===== config.mk =====
export PLATFORM = ihp-sg13g2
export DESIGN_NAME = host_bus_responder
export DESIGN_NICKNAME = d
export VERILOG_FILES = /design/src/rtl/host_bus_responder_pkg.sv /design/src/rtl/host_bus_responder_bus_synchronizer.sv /design/src/rtl/host_bus_responder.sv
export SDC_FILE = /design/constraint.sdc
export NUM_CORES = 1
export LEC_CHECK = 0
export ABC_AREA = 1
export BUFFER_PORTS_ARGS = -buffer_cell sg13g2_buf_2
export CAP_MARGIN = 20
export CORE_UTILIZATION = 49
export CTS_CLUSTER_SIZE = 7
export DETAILED_ROUTE_END_ITERATION = 7
export PLACE_DENSITY = 0.83
export SYNTH_ARGS = -nofsm -noshare
export SYNTH_HDL_FRONTEND = slang
export SYNTH_SLANG_ARGS = --single-unit

===== constraint.sdc =====
create_clock -name clk -period 2.03 [get_ports clk]
set_input_delay 0.5075 -clock clk [delete_from_list [all_inputs] [get_ports clk]]
set_output_delay 0.5075 -clock clk [all_outputs]
set_load 0.05 [all_outputs]

===== src/rtl/host_bus_responder_pkg.sv =====
// Shared state encoding and default widths for the host bus responder.
package host_bus_responder_pkg;

    localparam int unsigned ADDR_WIDTH_DEF  = 6;
    localparam int unsigned DATA_WIDTH_DEF  = 16;
    localparam int unsigned SYNC_STAGES_DEF = 2;

    typedef enum logic [2:0] {
        IDLE      = 3'd0,
        RD_FETCH  = 3'd1,
        RD_DRIVE  = 3'd2,
        WR_WAIT   = 3'd3,
        WR_COMMIT = 3'd4
    } state_t;

endpackage


===== src/rtl/host_bus_responder_bus_synchronizer.sv =====
// Multi-flop synchroniser for an active-low asynchronous control line.
// The chain presets to 1 so the line reads inactive out of reset.
module host_bus_responder_bus_synchronizer #(
    parameter int unsigned STAGES = 2
) (
    input  logic clk,
    input  logic reset,
    input  logic d,
    output logic q
);

    logic [STAGES-1:0] chain;

    // Shift the asynchronous input through the chain; preset to inactive.
    always_ff @(posedge clk or posedge reset) begin
        if (reset) begin
            chain <= '1;
        end else begin
            chain <= {chain[STAGES-2:0], d};
        end
    end

    assign q = chain[STAGES-1];

endmodule


===== src/rtl/host_bus_responder.sv =====
// Responder for the asynchronous host CPU bus: synchronises the control
// strobes and turns each bus cycle into one register-file read or write pulse.
// SYNC_STAGES must be 2 or more.
module host_bus_responder
    import host_bus_responder_pkg::*;
#(
    parameter int unsigned ADDR_WIDTH  = ADDR_WIDTH_DEF,
    parameter int unsigned DATA_WIDTH  = DATA_WIDTH_DEF,
    parameter int unsigned SYNC_STAGES = SYNC_STAGES_DEF
) (
    input  logic                  clk,
    input  logic                  reset,
    input  logic                  bus_ncs,
    input  logic                  bus_nrd,
    input  logic                  bus_nwr,
    input  logic [ADDR_WIDTH-1:0] bus_addr,
    input  logic [DATA_WIDTH-1:0] bus_data_in,
    output logic [DATA_WIDTH-1:0] bus_data_out,
    output logic                  bus_data_oe,
    output logic [ADDR_WIDTH-1:0] reg_addr,
    output logic [DATA_WIDTH-1:0] reg_wr_data,
    output logic                  reg_wr_strobe,
    output logic                  reg_rd_strobe,
    input  logic [DATA_WIDTH-1:0] reg_rd_data
);

    logic   ncs_s;
    logic   nrd_s;
    logic   nwr_s;
    logic   rd;
    logic   wr;
    logic   armed;
    state_t state;

    host_bus_responder_bus_synchronizer #(.STAGES(SYNC_STAGES)) u_sync_ncs (
        .clk   (clk),
        .reset (reset),
        .d     (bus_ncs),
        .q     (ncs_s)
    );

    host_bus_responder_bus_synchronizer #(.STAGES(SYNC_STAGES)) u_sync_nrd (
        .clk   (clk),
        .reset (reset),
        .d     (bus_nrd),
        .q     (nrd_s)
    );

    host_bus_responder_bus_synchronizer #(.STAGES(SYNC_STAGES)) u_sync_nwr (
        .clk   (clk),
        .reset (reset),
        .d     (bus_nwr),
        .q     (nwr_s)
    );

    assign rd = !ncs_s && !nrd_s;
    assign wr = !ncs_s && !nwr_s;

    // Bus-cycle FSM; armed gates IDLE so a strobe must be seen idle before it can start a new cycle.
    always_ff @(posedge clk or posedge reset) begin
        if (reset) begin
            state         <= IDLE;
            armed         <= 1'b0;
            bus_data_out  <= '0;
            bus_data_oe   <= 1'b0;
            reg_addr      <= '0;
            reg_wr_data   <= '0;
            reg_wr_strobe <= 1'b0;
            reg_rd_strobe <= 1'b0;
        end else begin
            reg_wr_strobe <= 1'b0;
            reg_rd_strobe <= 1'b0;
            case (state)
                IDLE: begin
                    if (!rd && !wr) begin
                        armed <= 1'b1;
                    end
                    if (armed && rd && !wr) begin
                        armed         <= 1'b0;
                        reg_addr      <= bus_addr;
                        reg_rd_strobe <= 1'b1;
                        state         <= RD_FETCH;
                    end else if (armed && wr && !rd) begin
                        armed <= 1'b0;
                        state <= WR_WAIT;
                    end
                end
                RD_FETCH: begin
                    bus_data_out <= reg_rd_data;
                    bus_data_oe  <= 1'b1;
                    state        <= RD_DRIVE;
                end
                RD_DRIVE: begin
                    if (!rd) begin
                        bus_data_oe <= 1'b0;
                        state       <= IDLE;
                    end
                end
                WR_WAIT: begin
                    if (wr) begin
                        reg_addr    <= bus_addr;
                        reg_wr_data <= bus_data_in;
                    end else begin
                        reg_wr_strobe <= 1'b1;
                        state         <= WR_COMMIT;
                    end
                end
                WR_COMMIT: begin
                    state <= IDLE;
                end
                default: begin
                    state <= IDLE;
                end
            endcase
        end
    end

endmodule


===== ihp-sg13g2_excerpts/config.mk =====
# From ihp-sg13g2/config.mk (excerpt)
# The design's config.mk overrides what is set with ?=.
export DONT_USE_CELLS += \
sg13g2_lgcp_1 \
sg13g2_sighold \
sg13g2_slgcp_1 \
sg13g2_dfrbp_2
export IO_PLACER_V ?= Metal2
export IO_PLACER_H ?= Metal3
export MIN_ROUTING_LAYER    ?= Metal2
export MAX_ROUTING_LAYER    ?= Metal5

===== ihp-sg13g2_excerpts/tech.lef =====
# From ihp-sg13g2/lef/sg13g2_tech.lef (excerpt)
LAYER Metal2
  TYPE ROUTING ;
  DIRECTION VERTICAL ;
  PITCH 0.48 ;
  WIDTH 0.20 ;
END Metal2
LAYER Metal3
  TYPE ROUTING ;
  DIRECTION HORIZONTAL ;
  PITCH 0.42 ;
  WIDTH 0.20 ;
END Metal3
LAYER Metal4
  TYPE ROUTING ;
  DIRECTION VERTICAL ;
  PITCH 0.48 ;
  WIDTH 0.20 ;
END Metal4
LAYER Metal5
  TYPE ROUTING ;
  DIRECTION HORIZONTAL ;
  PITCH 0.42 ;
  WIDTH 0.20 ;
END Metal5
# From ihp-sg13g2/lef/sg13g2_stdcell.lef (excerpt)
SITE CoreSite
  CLASS CORE ;
  SIZE 0.48 BY 3.78 ;
END CoreSite

===== ihp-sg13g2_excerpts/setRC.tcl =====
# From ihp-sg13g2/setRC.tcl (excerpt)
# Resistance in kohm and capacitance in pF, per um of wire. Final timing uses extracted values instead.
set_layer_rc -layer Metal2 -resistance 2.53519E-03 -capacitance 1.69121E-04
set_layer_rc -layer Metal3 -resistance 1.54329E-03 -capacitance 1.82832E-04
set_layer_rc -layer Metal4 -resistance 6.31424E-04 -capacitance 1.66454E-04
set_layer_rc -layer Metal5 -resistance 6.84051E-04 -capacitance 8.57431E-05
set_wire_rc -signal -resistance 2.07259E-03 -capacitance 1.73072E-04
set_wire_rc -clock -resistance 2.48603E-03 -capacitance 1.44812E-04

===== ihp-sg13g2_excerpts/cells.lib =====
/* Excerpt of the cell library that the flow read, with its values unchanged. Cells: for some kinds
   of gate, the type with the most instances after synthesis of run 1. It also covers part of the
   worst setup path after synthesis of run 1. Some of that path's arcs have their delay table, with
   only the index points near the path's slews and loads. Everything else is left out. */
/* ihp-sg13g2/lib/sg13g2_stdcell_typ_1p20V_25C.lib */
library (sg13g2_stdcell_typ_1p20V_25C) {
  delay_model : table_lookup;
  capacitive_load_unit (1,pf);
  leakage_power_unit : "1pW";
  time_unit : "1ns";
  voltage_unit : "1V";
  input_threshold_pct_fall : 50;
  input_threshold_pct_rise : 50;
  nom_temperature : 25;
  nom_voltage : 1.2;
  output_threshold_pct_fall : 50;
  output_threshold_pct_rise : 50;
  slew_lower_threshold_pct_fall : 20;
  slew_lower_threshold_pct_rise : 20;
  slew_upper_threshold_pct_fall : 80;
  slew_upper_threshold_pct_rise : 80;
  operating_conditions (sg13g2_stdcell_typ_1p20V_25C) {
    process : 1;
    temperature : 25;
    voltage : 1.2;
  }
  lu_table_template (TIMING_DELAY_7x7ds1) {
    variable_1 : input_net_transition;
    variable_2 : total_output_net_capacitance;
  }
  cell (sg13g2_dfrbpq_1) {
    area : 48.9888;
    cell_leakage_power : 510.516;
    pin (Q) {
      direction : "output";
      function : "IQ";
      max_capacitance : 0.3;
      timing () {
        related_pin : "CLK";
        timing_sense : non_unate;
        timing_type : rising_edge;
        cell_rise (TIMING_DELAY_7x7ds1) {
          index_1 ("0.0186, 0.0966");
          index_2 ("0.039, 0.0648");
          values ( \
            "0.264872, 0.336742", \
            "0.303134, 0.374646" \
          );
        }
      }
    }
    pin (CLK) {
      direction : "input";
      capacitance : 0.00276968;
    }
    pin (D) {
      direction : "input";
      capacitance : 0.00141962;
    }
    pin (RESET_B) {
      direction : "input";
      capacitance : 0.00508666;
    }
    ff (IQ,IQN) {
      clear : "RESET_B'";
      clocked_on : "CLK";
      next_state : "D";
    }
  }
  cell (sg13g2_inv_1) {
    area : 5.4432;
    cell_leakage_power : 63.0032;
    pin (Y) {
      direction : "output";
      function : "!(A)";
      max_capacitance : 0.3;
    }
    pin (A) {
      direction : "input";
      capacitance : 0.00286745;
    }
  }
  cell (sg13g2_mux2_1) {
    area : 18.144;
    cell_leakage_power : 246.339;
    pin (X) {
      direction : "output";
      function : "(!S*A0)+(S*A1)";
      max_capacitance : 0.3;
    }
    pin (A0) {
      direction : "input";
      capacitance : 0.00278055;
    }
    pin (A1) {
      direction : "input";
      capacitance : 0.00288461;
    }
    pin (S) {
      direction : "input";
      capacitance : 0.00505031;
    }
  }
  cell (sg13g2_nand2_1) {
    area : 7.2576;
    cell_leakage_power : 81.2456;
    pin (Y) {
      direction : "output";
      function : "!(A*B)";
      max_capacitance : 0.3;
    }
    pin (A) {
      direction : "input";
      capacitance : 0.00288593;
    }
    pin (B) {
      direction : "input";
      capacitance : 0.00297812;
    }
  }
  cell (sg13g2_o21ai_1) {
    area : 9.072;
    cell_leakage_power : 126.64;
    pin (Y) {
      direction : "output";
      function : "!((A1+A2)*B1)";
      max_capacitance : 0.3;
    }
    pin (A1) {
      direction : "input";
      capacitance : 0.00337155;
    }
    pin (A2) {
      direction : "input";
      capacitance : 0.0033406;
    }
    pin (B1) {
      direction : "input";
      capacitance : 0.00320963;
    }
  }
}

# Word-level counts from Yosys, hierarchy flattened
# Index checks and enable logic that the tools add are counted.
[word_totals] reg_bits=51 inputBits=43 out_inout_bits=41
[op_classes] n_eq_ne=8 mux=17 reduce_logical=21
[op_table] cell="$mux W3" n=4
[op_table] cell="$mux W6" n=2
[op_table] cell="$pmux W3 S4" n=1
[op_table] cell="$pmux W6 S2" n=1
[op_table] cell="$mux W1" n=8
[op_table] cell="$ne A2 B2 Y1 const B" n=4
[op_table] cell="$logic_and A1 B1 Y1" n=7
[op_table] cell="$eq A3 B2 Y1 const B" n=2
[op_table] cell="$reduce_and A2 Y1" n=3
[op_table] cell="$reduce_and A3 Y1" n=2
[op_table] cell="$logic_not A1 Y1" n=5
[op_table] cell="$reduce_bool A2 Y1" n=2
[op_table] cell="$eq A3 B1 Y1 const B" n=1
[op_table] cell="$logic_not A3 Y1" n=1
[op_table] cell="$ne A3 B3 Y1 const B" n=1
[op_table] cell="$reduce_bool A3 Y1" n=1
[op_table] cell="$pmux W1 S2" n=1

# Longest topological paths before layout
# Gate-level depths: netlist of run 1.
[depth] word_depth=7 depth_mapped=8 mapped_depth_nobuf=7

# By module
# Synthesis of run 1 repeated with hierarchy kept, for this count alone.
[hier_totals] hier_cells=187 hier_area_um2=3763.1
[modules_own_cells] mod="host_bus_responder" instances=1 cells_each=172 area_each_um2=3403.8
[modules_own_cells] mod="host_bus_responder_bus_synchronizer" instances=3 cells_each=5 area_each_um2=119.8

# Worst setup path before layout of run 1
# No wires, ideal clock.
[synth_timing] path_kind="register to output" startpoint="register reg_addr[0]" endpoint="output reg_addr[0]" t_arrival_ns=0.295 setup_slack_ns=1.227 path_stages_with_launch=1 path_buffers=0 cell_sequence="dfrbpq_1"
[synth_lines] element="start: declaration" line_no="host_bus_responder.sv:20" rtl="output logic [ADDR_WIDTH-1:0] reg_addr,"
[synth_lines] element="start signal: assignment" line_no="host_bus_responder.sv:80" rtl="reg_addr <= bus_addr;"
[synth_lines] element="start signal: assignment" line_no="host_bus_responder.sv:101" rtl="reg_addr <= bus_addr;"
# No word-level cell between the ends.

# Use of the excerpt's cells after synthesis of run 1
[synth_cell_usage] lib_cell="dfrbpq_1" n=51 total_area_um2=2498.4
[synth_cell_usage] lib_cell="nand2_1" n=37 total_area_um2=268.5
[synth_cell_usage] lib_cell="inv_1" n=27 total_area_um2=147.0
[synth_cell_usage] lib_cell="mux2_1" n=16 total_area_um2=290.3
[synth_cell_usage] lib_cell="o21ai_1" n=16 total_area_um2=145.2
[synth_cell_usage] lib_cell="other types (11)" n=37 total_area_um2=386.5
[synth_cell_usage] lib_cell="all cells" n=184 total_area_um2=3735.8

# Slew, load and delay along the worst setup path after synthesis of run 1
# No wires, ideal clock.
[synth_launch] path_kind="register to output" launch_clk_at_ns=0.0000
[synth_path_arcs] lib_cell="dfrbpq_1" arc="CLK -> Q" edges="rise -> rise" in_slew_ns=0.0000 fanout=2 output_load_pF=0.0531 arc_delay_ns=0.2951 t_out_ns=0.2951
[synth_capture] t_arrival_ns=0.2951 t_required_ns=1.5225 setup_slack_ns=1.2274

==> impl_metrics.tcl, run 1 <==
set metrics [dict create \
    status "finished clean" \
    initial_core_util_pct 51.7 \
    gr-total-overflow 0 \
    synth_mux_area_share_pct 7.77 \
    clk_pin_slew_ns 0.04 \
    grt_pass1_wl_um 10000 \
    hold_violations 0 \
    place_congestion 0.550 \
    multiInputGateArea_um2 973 \
    nFillCells 356 \
    instances_no_fill 293 \
    yosys-top-cells-area "dfrbpq_1 67%, mux2_1 7.8%, nand2_1 7.2%" \
    port_buffers 83 \
    dp_hpwl_um 5340 \
    pre_cts_ws_ns 0.644 \
    worstMarginPinSlew_ns 0.228 \
    synth_xor_area_share_pct 0 \
    synth-seq-cells 51 \
    die_y_um 122 \
    syn_area_per_cell_um2 20.3 \
    antenna_found_initial 0 \
    timing.final.ws_setup_ns 0.865 \
    rows 22 \
    cts_setup_buffers 0 \
    io_pins 84 \
    synth_comb_area_leader "simple AND/OR/NAND/NOR gates" \
    cts.sinks 51 \
    num_antenna_cells 0 \
    insertion_delay_ns 0.22 \
    synth-simple-area-share_pct 13.9 \
    ir_drop_mv 6.56 \
    routed_via_density 5.06 \
    tap_cells 0 \
    synth_area_um2 3740 \
    numCtsBuffers 9 \
    htree_levels 3 \
    critPathKind "primary input to async pin" \
    cts_resized 0 \
    drt_drc_violations_left 0 \
    hold_class "register to register" \
    synth_most_common_cell "dfrbpq_1" \
    seqCellArea_um2 2500 \
    die_w_um 122 \
    finalNetCount 333 \
    synth.largest_area_cell "dfrbpq_1" \
    pwr_density_cell_nw_per_um2 783 \
    critPathMaxFanout 8 \
    ys_types 16 \
    slew-limit-headroom_pct 90.9 \
    synth_top_area_share_pct 66.9 \
    synthCells 184 \
    drv_fanout 0 \
    timing.hold.ws_ns 0.197 \
    vias 1483 \
    grt_max_degree 9 \
    max-cap-violations 0 \
    total_power_mw 3.67 \
    arrival_ns 1.20 \
    yosysWarnings 1 \
    ys.flop_type "dfrbpq_1" \
    drt-wirelength-per-cell_um 22.2 \
    max_freq_mhz 859 \
    p_leak_nw 190 \
    cts.path.max_buffers 2 \
    grt_pass1_vias 1599 \
    ant_nets 0 \
    setup_tns_ns 0 \
    synth_compound_area_share_pct 4.37 \
    timing.final.crit_share_pct 57.4 \
    cts-root-buf "buf_4" \
    clock_skew_ns 0.00331 \
    grt_use_total_pct 6.10 \
    rsz0062_at_grt "no" \
    core_um2 7220 \
    drt-pass1-iter-count 4 \
    drive_gt1_share_pct 36.2 \
    fin_crit_ns 1.16 \
    worst_setup_path_start_kind "primary input" \
    wl_um 6500 \
    dp.cells 279 \
    cts_tree "done" \
    hold_buffers 0 \
    syn_nets 227 \
    yosysSeqAreaShare_pct 66.9 \
    synthTopCellsByCount "51 x dfrbpq_1, 37 x nand2_1, 27 x inv_1, 16 x mux2_1, 16 x o21ai_1" \
    crit_required_ns 2.08 \
    slew_violations 0 \
    end_kind "async pin" \
    area_delta_synth_final_pct 25.4 \
    setup_violations 0 \
    die_area_um2 15000 \
    drt_iter0_markers 28 \
]
-- area by class of cell --
class | instances | area share [%]
repair buffers | 101 | 18.9
inverters | 30 | 3.60
multi-input cells | 97 | 20.8
clock buffers | 9 | 2.79
clock inverters | 5 | 0.581
flip-flops and latches | 51 | 53.4
-- sequential cells by signal (all words and copies together) (netlist names) --
signal / count
reg_wr_strobe: 1
u_sync_nrd.chain: 2
bus_data_oe: 1
reg_wr_data: 16
u_sync_ncs.chain: 2
reg_addr: 6
state: 3
armed: 1
bus_data_out: 16
reg_rd_strobe: 1
u_sync_nwr.chain: 2
-- final timing paths --
path                                               start  cells past startpoint  slack [ns]                             to
max reg2reg                u_sync_ncs.chain[1]$_DFF_PP1_                      7        0.87     reg_wr_data[6]$_DFFE_PP0P_
min reg2reg                u_sync_nrd.chain[0]$_DFF_PP1_                      0        0.20  u_sync_nrd.chain[1]$_DFF_PP1_
max in group clk           u_sync_ncs.chain[1]$_DFF_PP1_                      7        0.87     reg_wr_data[6]$_DFFE_PP0P_
max                                                reset                      4        0.87    reg_wr_data[11]$_DFFE_PP0P_
min                        u_sync_nrd.chain[0]$_DFF_PP1_                      0        0.20  u_sync_nrd.chain[1]$_DFF_PP1_
min in group asynchronous                          reset                      2        0.64  u_sync_nwr.chain[0]$_DFF_PP1_
-- per-stage QoR --
stage / cell area (µm²) / utilization (%)
2_1_floorplan: 3740 / -
3_3_place_gp: 4530 / 62.6
3_5_place_dp: 4530 / 62.6
4_1_cts: 4680 / 64.8
5_1_grt: 4680 / 64.8
6_report: 4680 / 64.8
-- layer usage --
metal / up-vias / wire length, µm / track usage (%)
Metal1: 832 / - / -
Metal2: 630 / 3510 / 14.4
Metal3: 19 / 2900 / 10.4
Metal4: 2 / 73 / 0.0640
Metal5: - / 10 / 0
-- layout by cell type, fill, tap and decap left out, drive strengths merged --
cell / instances
nor2b: 1
nand3: 8
mux2: 16
nor2: 5
buf: 110
inv: 35
a21oi: 2
dfrbpq: 51
nand2b: 1
nor3: 4
nand2: 44
o21ai: 16
-- power breakdown --
part	internal, mW	switching, mW
registers	1.87	0.134
clock network	0.171	0.203
logic	0.413	0.870
-- worst max-delay path: stages --
cell and delay, ns:
buf_2 0.06, inv_1 0.15, buf_1 0.24, buf_1 0.25
-- cells by family after synthesis --
logic type,count (synthesis)
mux,16
flops,51
simple gates,63
compound gates,18
buf+inv,36
No activity file was read; power rests on OpenSTA's default activity.
==> run 2, diff against run 1 <==
Settings changed: ABC_AREA 1 to 0.
Clock period 2.03 ns to 1.1 ns, I/O delays scaled along.
==> run 2 against run 1 <==
Synthesized cell count shrank 30%. Sequential cell count is the same. Largest cell class unchanged. Clock skew grew 0.0022 ns.
==> impl_metrics.tcl, run 2 <==
set metrics [dict create \
    die_y_um 121 \
    area_delta_synth_final_pct 27.5 \
    yosysSeqAreaShare_pct 69.7 \
    setup_tns_ns 0 \
    grt_max_degree 9 \
    pwr_density_cell_nw_per_um2 1450 \
    r2r_end "reg_wr_data[14]$_DFFE_PP0P_" \
    syn_area_per_cell_um2 28.0 \
    drt-wirelength-per-cell_um 25.5 \
    yosysWarnings 1 \
    grt_use_total_pct 6.03 \
    dp_hpwl_um 4930 \
    dpl_cell_area_um2 4400 \
    antenna_found_initial 0 \
    timing.final.crit_share_pct 93.2 \
    worst_r2r_path_depth 4 \
    fin_crit_ns 1.02 \
    rows 22 \
    gr-total-overflow 0 \
    crit_required_ns 1.22 \
    r2r_slack_ns 0.08 \
    initial_core_util_pct 50.8 \
    setup_violations 0 \
    grt_pass1_wl_um 9270 \
    p_leak_nw 189 \
    synth.largest_area_cell "dfrbpq_1" \
    io_pins 84 \
    synthCells 128 \
    port_buffers 83 \
    end_kind "register" \
    ir_drop_mv 10.5 \
    cts.sinks 51 \
    core_um2 7070 \
    drt_iter0_markers 68 \
    htree_levels 3 \
    clk_pin_slew_ns 0.05 \
    drt_drc_violations_left 0 \
    worstMarginPinSlew_ns 0.226 \
    syn_nets 171 \
    status "finished clean" \
    vias 1266 \
    numCtsBuffers 9 \
    utilization_pct 64.7 \
    synth_top_area_share_pct 69.7 \
    cts_tree "done" \
    holdPathStages 2 \
    insertion_delay_ns 0.23 \
    r2r-start "state[1]$_DFFE_PP0P_" \
    total_power_mw 6.64 \
    hold_violations 0 \
    slew-limit-headroom_pct 91.0 \
    worst_setup_path_start_kind "register" \
    clock_skew_ns 0.00548 \
    finalNetCount 279 \
    die_area_um2 14500 \
    num_antenna_cells 0 \
    ys_types 20 \
    hold_class "primary input to register" \
    arrival_ns 1.14 \
    synthTopCellsByCount "51 x dfrbpq_1, 38 x mux2_1, 7 x inv_1, 6 x nand2_1, 4 x nor2_1" \
    mostFrequentLayoutCells "90 x buf_2, 51 x dfrbpq_1, 38 x mux2_1, 11 x inv_1, 10 x buf_4" \
    cts-root-buf "buf_4" \
    max_freq_mhz 976 \
    synth_most_common_cell "dfrbpq_1" \
    drive_gt1_share_pct 44.8 \
    hold_path_end "u_sync_nwr.chain[0]$_DFF_PP1_" \
    drt-pass1-iter-count 4 \
    top_regs "bus_data_out (16), reg_wr_data (16), reg_addr (6)" \
    yosys-top-cells-area "dfrbpq_1 70%, mux2_1 19%, buf_8 2.0%" \
    slew_violations 0 \
    max-cap-violations 0 \
    startpoint "state[1]$_DFFE_PP0P_" \
    critPathKind "register to register" \
    tap_cells 0 \
    hold_buffers 0 \
    fin_area_um2 4570 \
    die_w_um 121 \
    synth-seq-cells 51 \
    place_congestion 0.568 \
    cts.path.max_buffers 2 \
    wl_um 6100 \
    grt_pass1_vias 1461 \
    ant_nets 0 \
    min-delay-start "bus_nwr" \
    drv_fanout 0 \
    routed_via_density 5.30 \
    synth_area_um2 3590 \
    ys.flop_type "dfrbpq_1" \
    mostFrequentLayoutCell "buf_2" \
    critPathMaxFanout 7 \
]
## run 2: changes by cell type in the layout (fill, tap and decap cells not counted), moves of 8 or more
cell	previous run	this run
nand2_1	37	6
o21ai_1	16	2
mux2_1	16	38
buf_1	17	9
inv_1	32	11
## run 2: area by class of cell
class	count	area, µm²
flip-flops and latches	51	2500
fillers	327	2490
multi-input cells	67	980
repair buffers	100	896
clock buffers	9	131
inverters	7	39.9
clock inverters	5	27.2
## run 2: logic make-up (layout without fill, tap and decap cells)
logic type | Yosys count | after routing | synth area share, %
flip-flops | 51 | 51 | 69.7
multiplexers | 38 | 38 | 19.2
AND/OR/NAND/NOR | 22 | 22 | 6.07
buffers and inverters | 10 | 121 | 3.03
AO/OA/AOI/OAI | 6 | 6 | 1.62
XOR/XNOR | 1 | 1 | 0.405
## run 2: stage by stage
step / instances / hold slack (ns) / setup slack [ns]
after CTS: 238 / 0.135 / 0.0322
after floorplan: 128 / 0.184 / 0.179
final: 239 / 0.144 / 0.0751
after global routing: 239 / 0.124 / -0.00546
after global placement: 224 / 0.184 / 0.0784
after detailed placement: 224 / 0.187 / 0.0121
## run 2: power breakdown
group | switching (mW) | total [mW] | internal (mW)
Sequential | 0.238 | 3.71 | 3.47
Clock | 0.374 | 0.688 | 0.315
Combinational | 1.46 | 2.25 | 0.789
## run 2: per-layer routing
metal   routed length, µm  share of wire [%]  vias to the layer above  track usage [%]
Metal1                  -                  -                      699                -
Metal2               3050                 50                      557             14.3
Metal3               3000                 49                       10             10.2
Metal4                 46               0.75                        0           0.0990
Metal5                  0                  0                        -                0
## run 2: worst max path at each step
stage,slack (ns),end,depth (start not counted)
after floorplan,0.18,armed$_DFFE_PP0P_,1
after global placement,0.08,reg_wr_data[12]$_DFFE_PP0P_,4
after detailed placement,0.01,reg_wr_data[14]$_DFFE_PP0P_,4
after CTS,0.03,reg_wr_data[4]$_DFFE_PP0P_,4
after global routing,-0.005,reg_wr_data[14]$_DFFE_PP0P_,4
final,0.08,reg_wr_data[14]$_DFFE_PP0P_,4
## run 2: worst max-delay path, cell delays in order, from the launching register on
cell      delay, ns
dfrbpq_1       0.26
inv_1          0.08
nor3_2         0.19
buf_2          0.18
mux2_1         0.19
## run 2: what timing repair did
action	CTS	global route
setup buffers	0	1
endpoints found under the setup margin	1	14
resized for setup	1	1
pin swaps	0	1
gates cloned	0	0
==> run 3, diff against run 2 <==
Settings changed: SETUP_SLACK_MARGIN from default to 0.15.
==> run 3 against run 2 <==
Final area is 2.7% higher. Routed wire length rose by 2.1%. Power is 0.79% higher. Core utilization is 1.7 points higher. Fmax up 7.0%. Worst setup slack gained 0.067 ns. Sequential power about the same. Clock-buffer cell count stayed put. Clock power is essentially flat. Non-clock buffer count up 7. Sequential cell count unchanged. Highest routed layer unchanged.
==> impl_metrics.tcl, run 3 (same netlist as run 2, synthesis figures left out) <==
set metrics [dict create \
    top_regs "bus_data_out (16), reg_wr_data (16), reg_addr (6)" \
    area_delta_synth_final_pct 30.9 \
    vias 1302 \
    tap_cells 0 \
    clk_pin_slew_ns 0.05 \
    metal2_usage_pct 14.6 \
    drt-pass1-iter-count 4 \
    p_leak_nw 184 \
    max-cap-violations 0 \
    metal4_usage_pct 0.132 \
    insertion_delay_ns 0.23 \
    htree_levels 3 \
    cts.path.max_buffers 2 \
    antenna_found_initial 0 \
    critPathKind "register to register" \
    drt-wirelength-per-cell_um 25.3 \
    dr_wl_metal3_um 2970 \
    grt_use_total_pct 6.09 \
    r2r-start "state[2]$_DFFE_PP0P_" \
    fin_crit_ns 0.958 \
    drt_drc_violations_left 0 \
    slew-limit-headroom_pct 91.2 \
    grt_pass1_wl_um 9370 \
    crit_required_ns 1.21 \
    ir_drop_mv 10.7 \
    initial_core_util_pct 50.8 \
    dpl_cell_area_um2 4400 \
    grt.busiest_layer "Metal2" \
    port_buffers 83 \
    place_congestion 0.568 \
    grt_pass1_vias 1484 \
    die_w_um 121 \
    num_antenna_cells 0 \
    cts-root-buf "buf_4" \
    cts.sinks 51 \
    critPathMaxFanout 6 \
    timing.final.crit_share_pct 87.0 \
    wl_um 6220 \
    cts_tree "done" \
    routed_via_density 5.29 \
    hold_violations 0 \
    wl_metal2_um 3170 \
    mostFrequentLayoutCell "buf_2" \
    worst_setup_path_start_kind "register" \
    finalNetCount 286 \
    io_pins 84 \
    ant_nets 0 \
    setup_violations 0 \
    gr-total-overflow 0 \
    dp.cells 224 \
    nFillCells 325 \
    die_y_um 121 \
    setup_tns_ns 0 \
    core_um2 7070 \
    multiInputGateArea_um2 980 \
    hold_class "primary input to register" \
    numCtsBuffers 9 \
    wl_metal4_um 79 \
    worstMarginPinSlew_ns 0.221 \
    drt_iter0_markers 56 \
    startpoint "state[2]$_DFFE_PP0P_" \
    grt_max_degree 9 \
    utilization_pct 66.5 \
    status "finished clean" \
    slew_violations 0 \
    grt_util_metal3_pct 10.1 \
    end_kind "register" \
    die_area_um2 14500 \
    seqCellArea_um2 2510 \
    clock_skew_ns 0.00621 \
    min-delay-start "bus_nwr" \
    total_power_mw 6.70 \
    instances_no_fill 246 \
    rows 22 \
    pwr_density_cell_nw_per_um2 1430 \
    max_freq_mhz 1040 \
    fin_area_um2 4700 \
    dp_hpwl_um 4930 \
    mostFrequentLayoutCells "90 x buf_2, 47 x dfrbpq_1, 38 x mux2_1, 12 x buf_1, 11 x inv_1" \
    arrival_ns 1.07 \
    drive_gt1_share_pct 46.7 \
    rsz0062_at_grt "yes" \
    drv_fanout 0 \
]
[run 3: cell count changes in the layout (fill, tap and decap cells not counted)]
cell      previous run  this run
buf_1                9        12
buf_8                0         4
dfrbpq_1            51        47
dfrbpq_2             0         4
[run 3: path summary, 6_finish.rpt]
kind                            slack [ns]                            end  cells past startpoint
worst max-delay path                  0.14        reg_addr[2]$_DFFE_PP0P_                      6
worst min-delay path                  0.14  u_sync_nwr.chain[0]$_DFF_PP1_                      2
worst max register to register        0.14        reg_addr[2]$_DFFE_PP0P_                      6
worst min register to register        0.20  u_sync_nrd.chain[1]$_DFF_PP1_                      0
max in group asynchronous             0.48     reg_wr_data[4]$_DFFE_PP0P_                      4
min in group asynchronous             0.29   bus_data_out[14]$_DFFE_PP0P_                      2
[run 3: timing repair]
item,CTS,global route
pin swaps,3,1
endpoints found under the setup margin,21,35
gates resized for setup,8,4
setup buffers,6,2
hold buffers,0,0
[run 3: stage by stage]
step | setup slack, ns | hold slack, ns
finish | 0.142 | 0.144
global route | 0.0917 | 0.124
CTS | 0.160 | 0.135
detailed placement | 0.0121 | 0.187
global placement | 0.0784 | 0.184
floorplan | 0.179 | 0.184
[run 3: metal layers]
layer / share of wire (%) / vias up
Metal5: 0 / -
Metal4: 1.3 / 0
Metal3: 48 / 12
Metal2: 51 / 576
Metal1: - / 714
[run 3: cell type report]
cell class | instances | area share (%)
clock buffers | 9 | 2.78
clock inverters | 5 | 0.580
repair buffers | 107 | 21.6
multi-input cells | 67 | 20.9
flip-flops and latches | 51 | 53.4
inverters | 7 | 0.850
[run 3: power breakdown]
| group | total (mW) | switching [mW] | internal, mW |
|---|---|---|---|
| clock network | 0.687 | 0.373 | 0.315 |
| logic | 2.30 | 1.48 | 0.823 |
| registers | 3.71 | 0.235 | 3.48 |
| total | 6.70 | 2.08 | 4.61 |
[run 3: worst max-delay path: stages (launching register included)]
cell	delay, ns
dfrbpq_2	0.20
nand2b_2	0.13
nor3_2	0.14
buf_8	0.11
nor2_2	0.04
buf_8	0.08
mux2_1	0.14
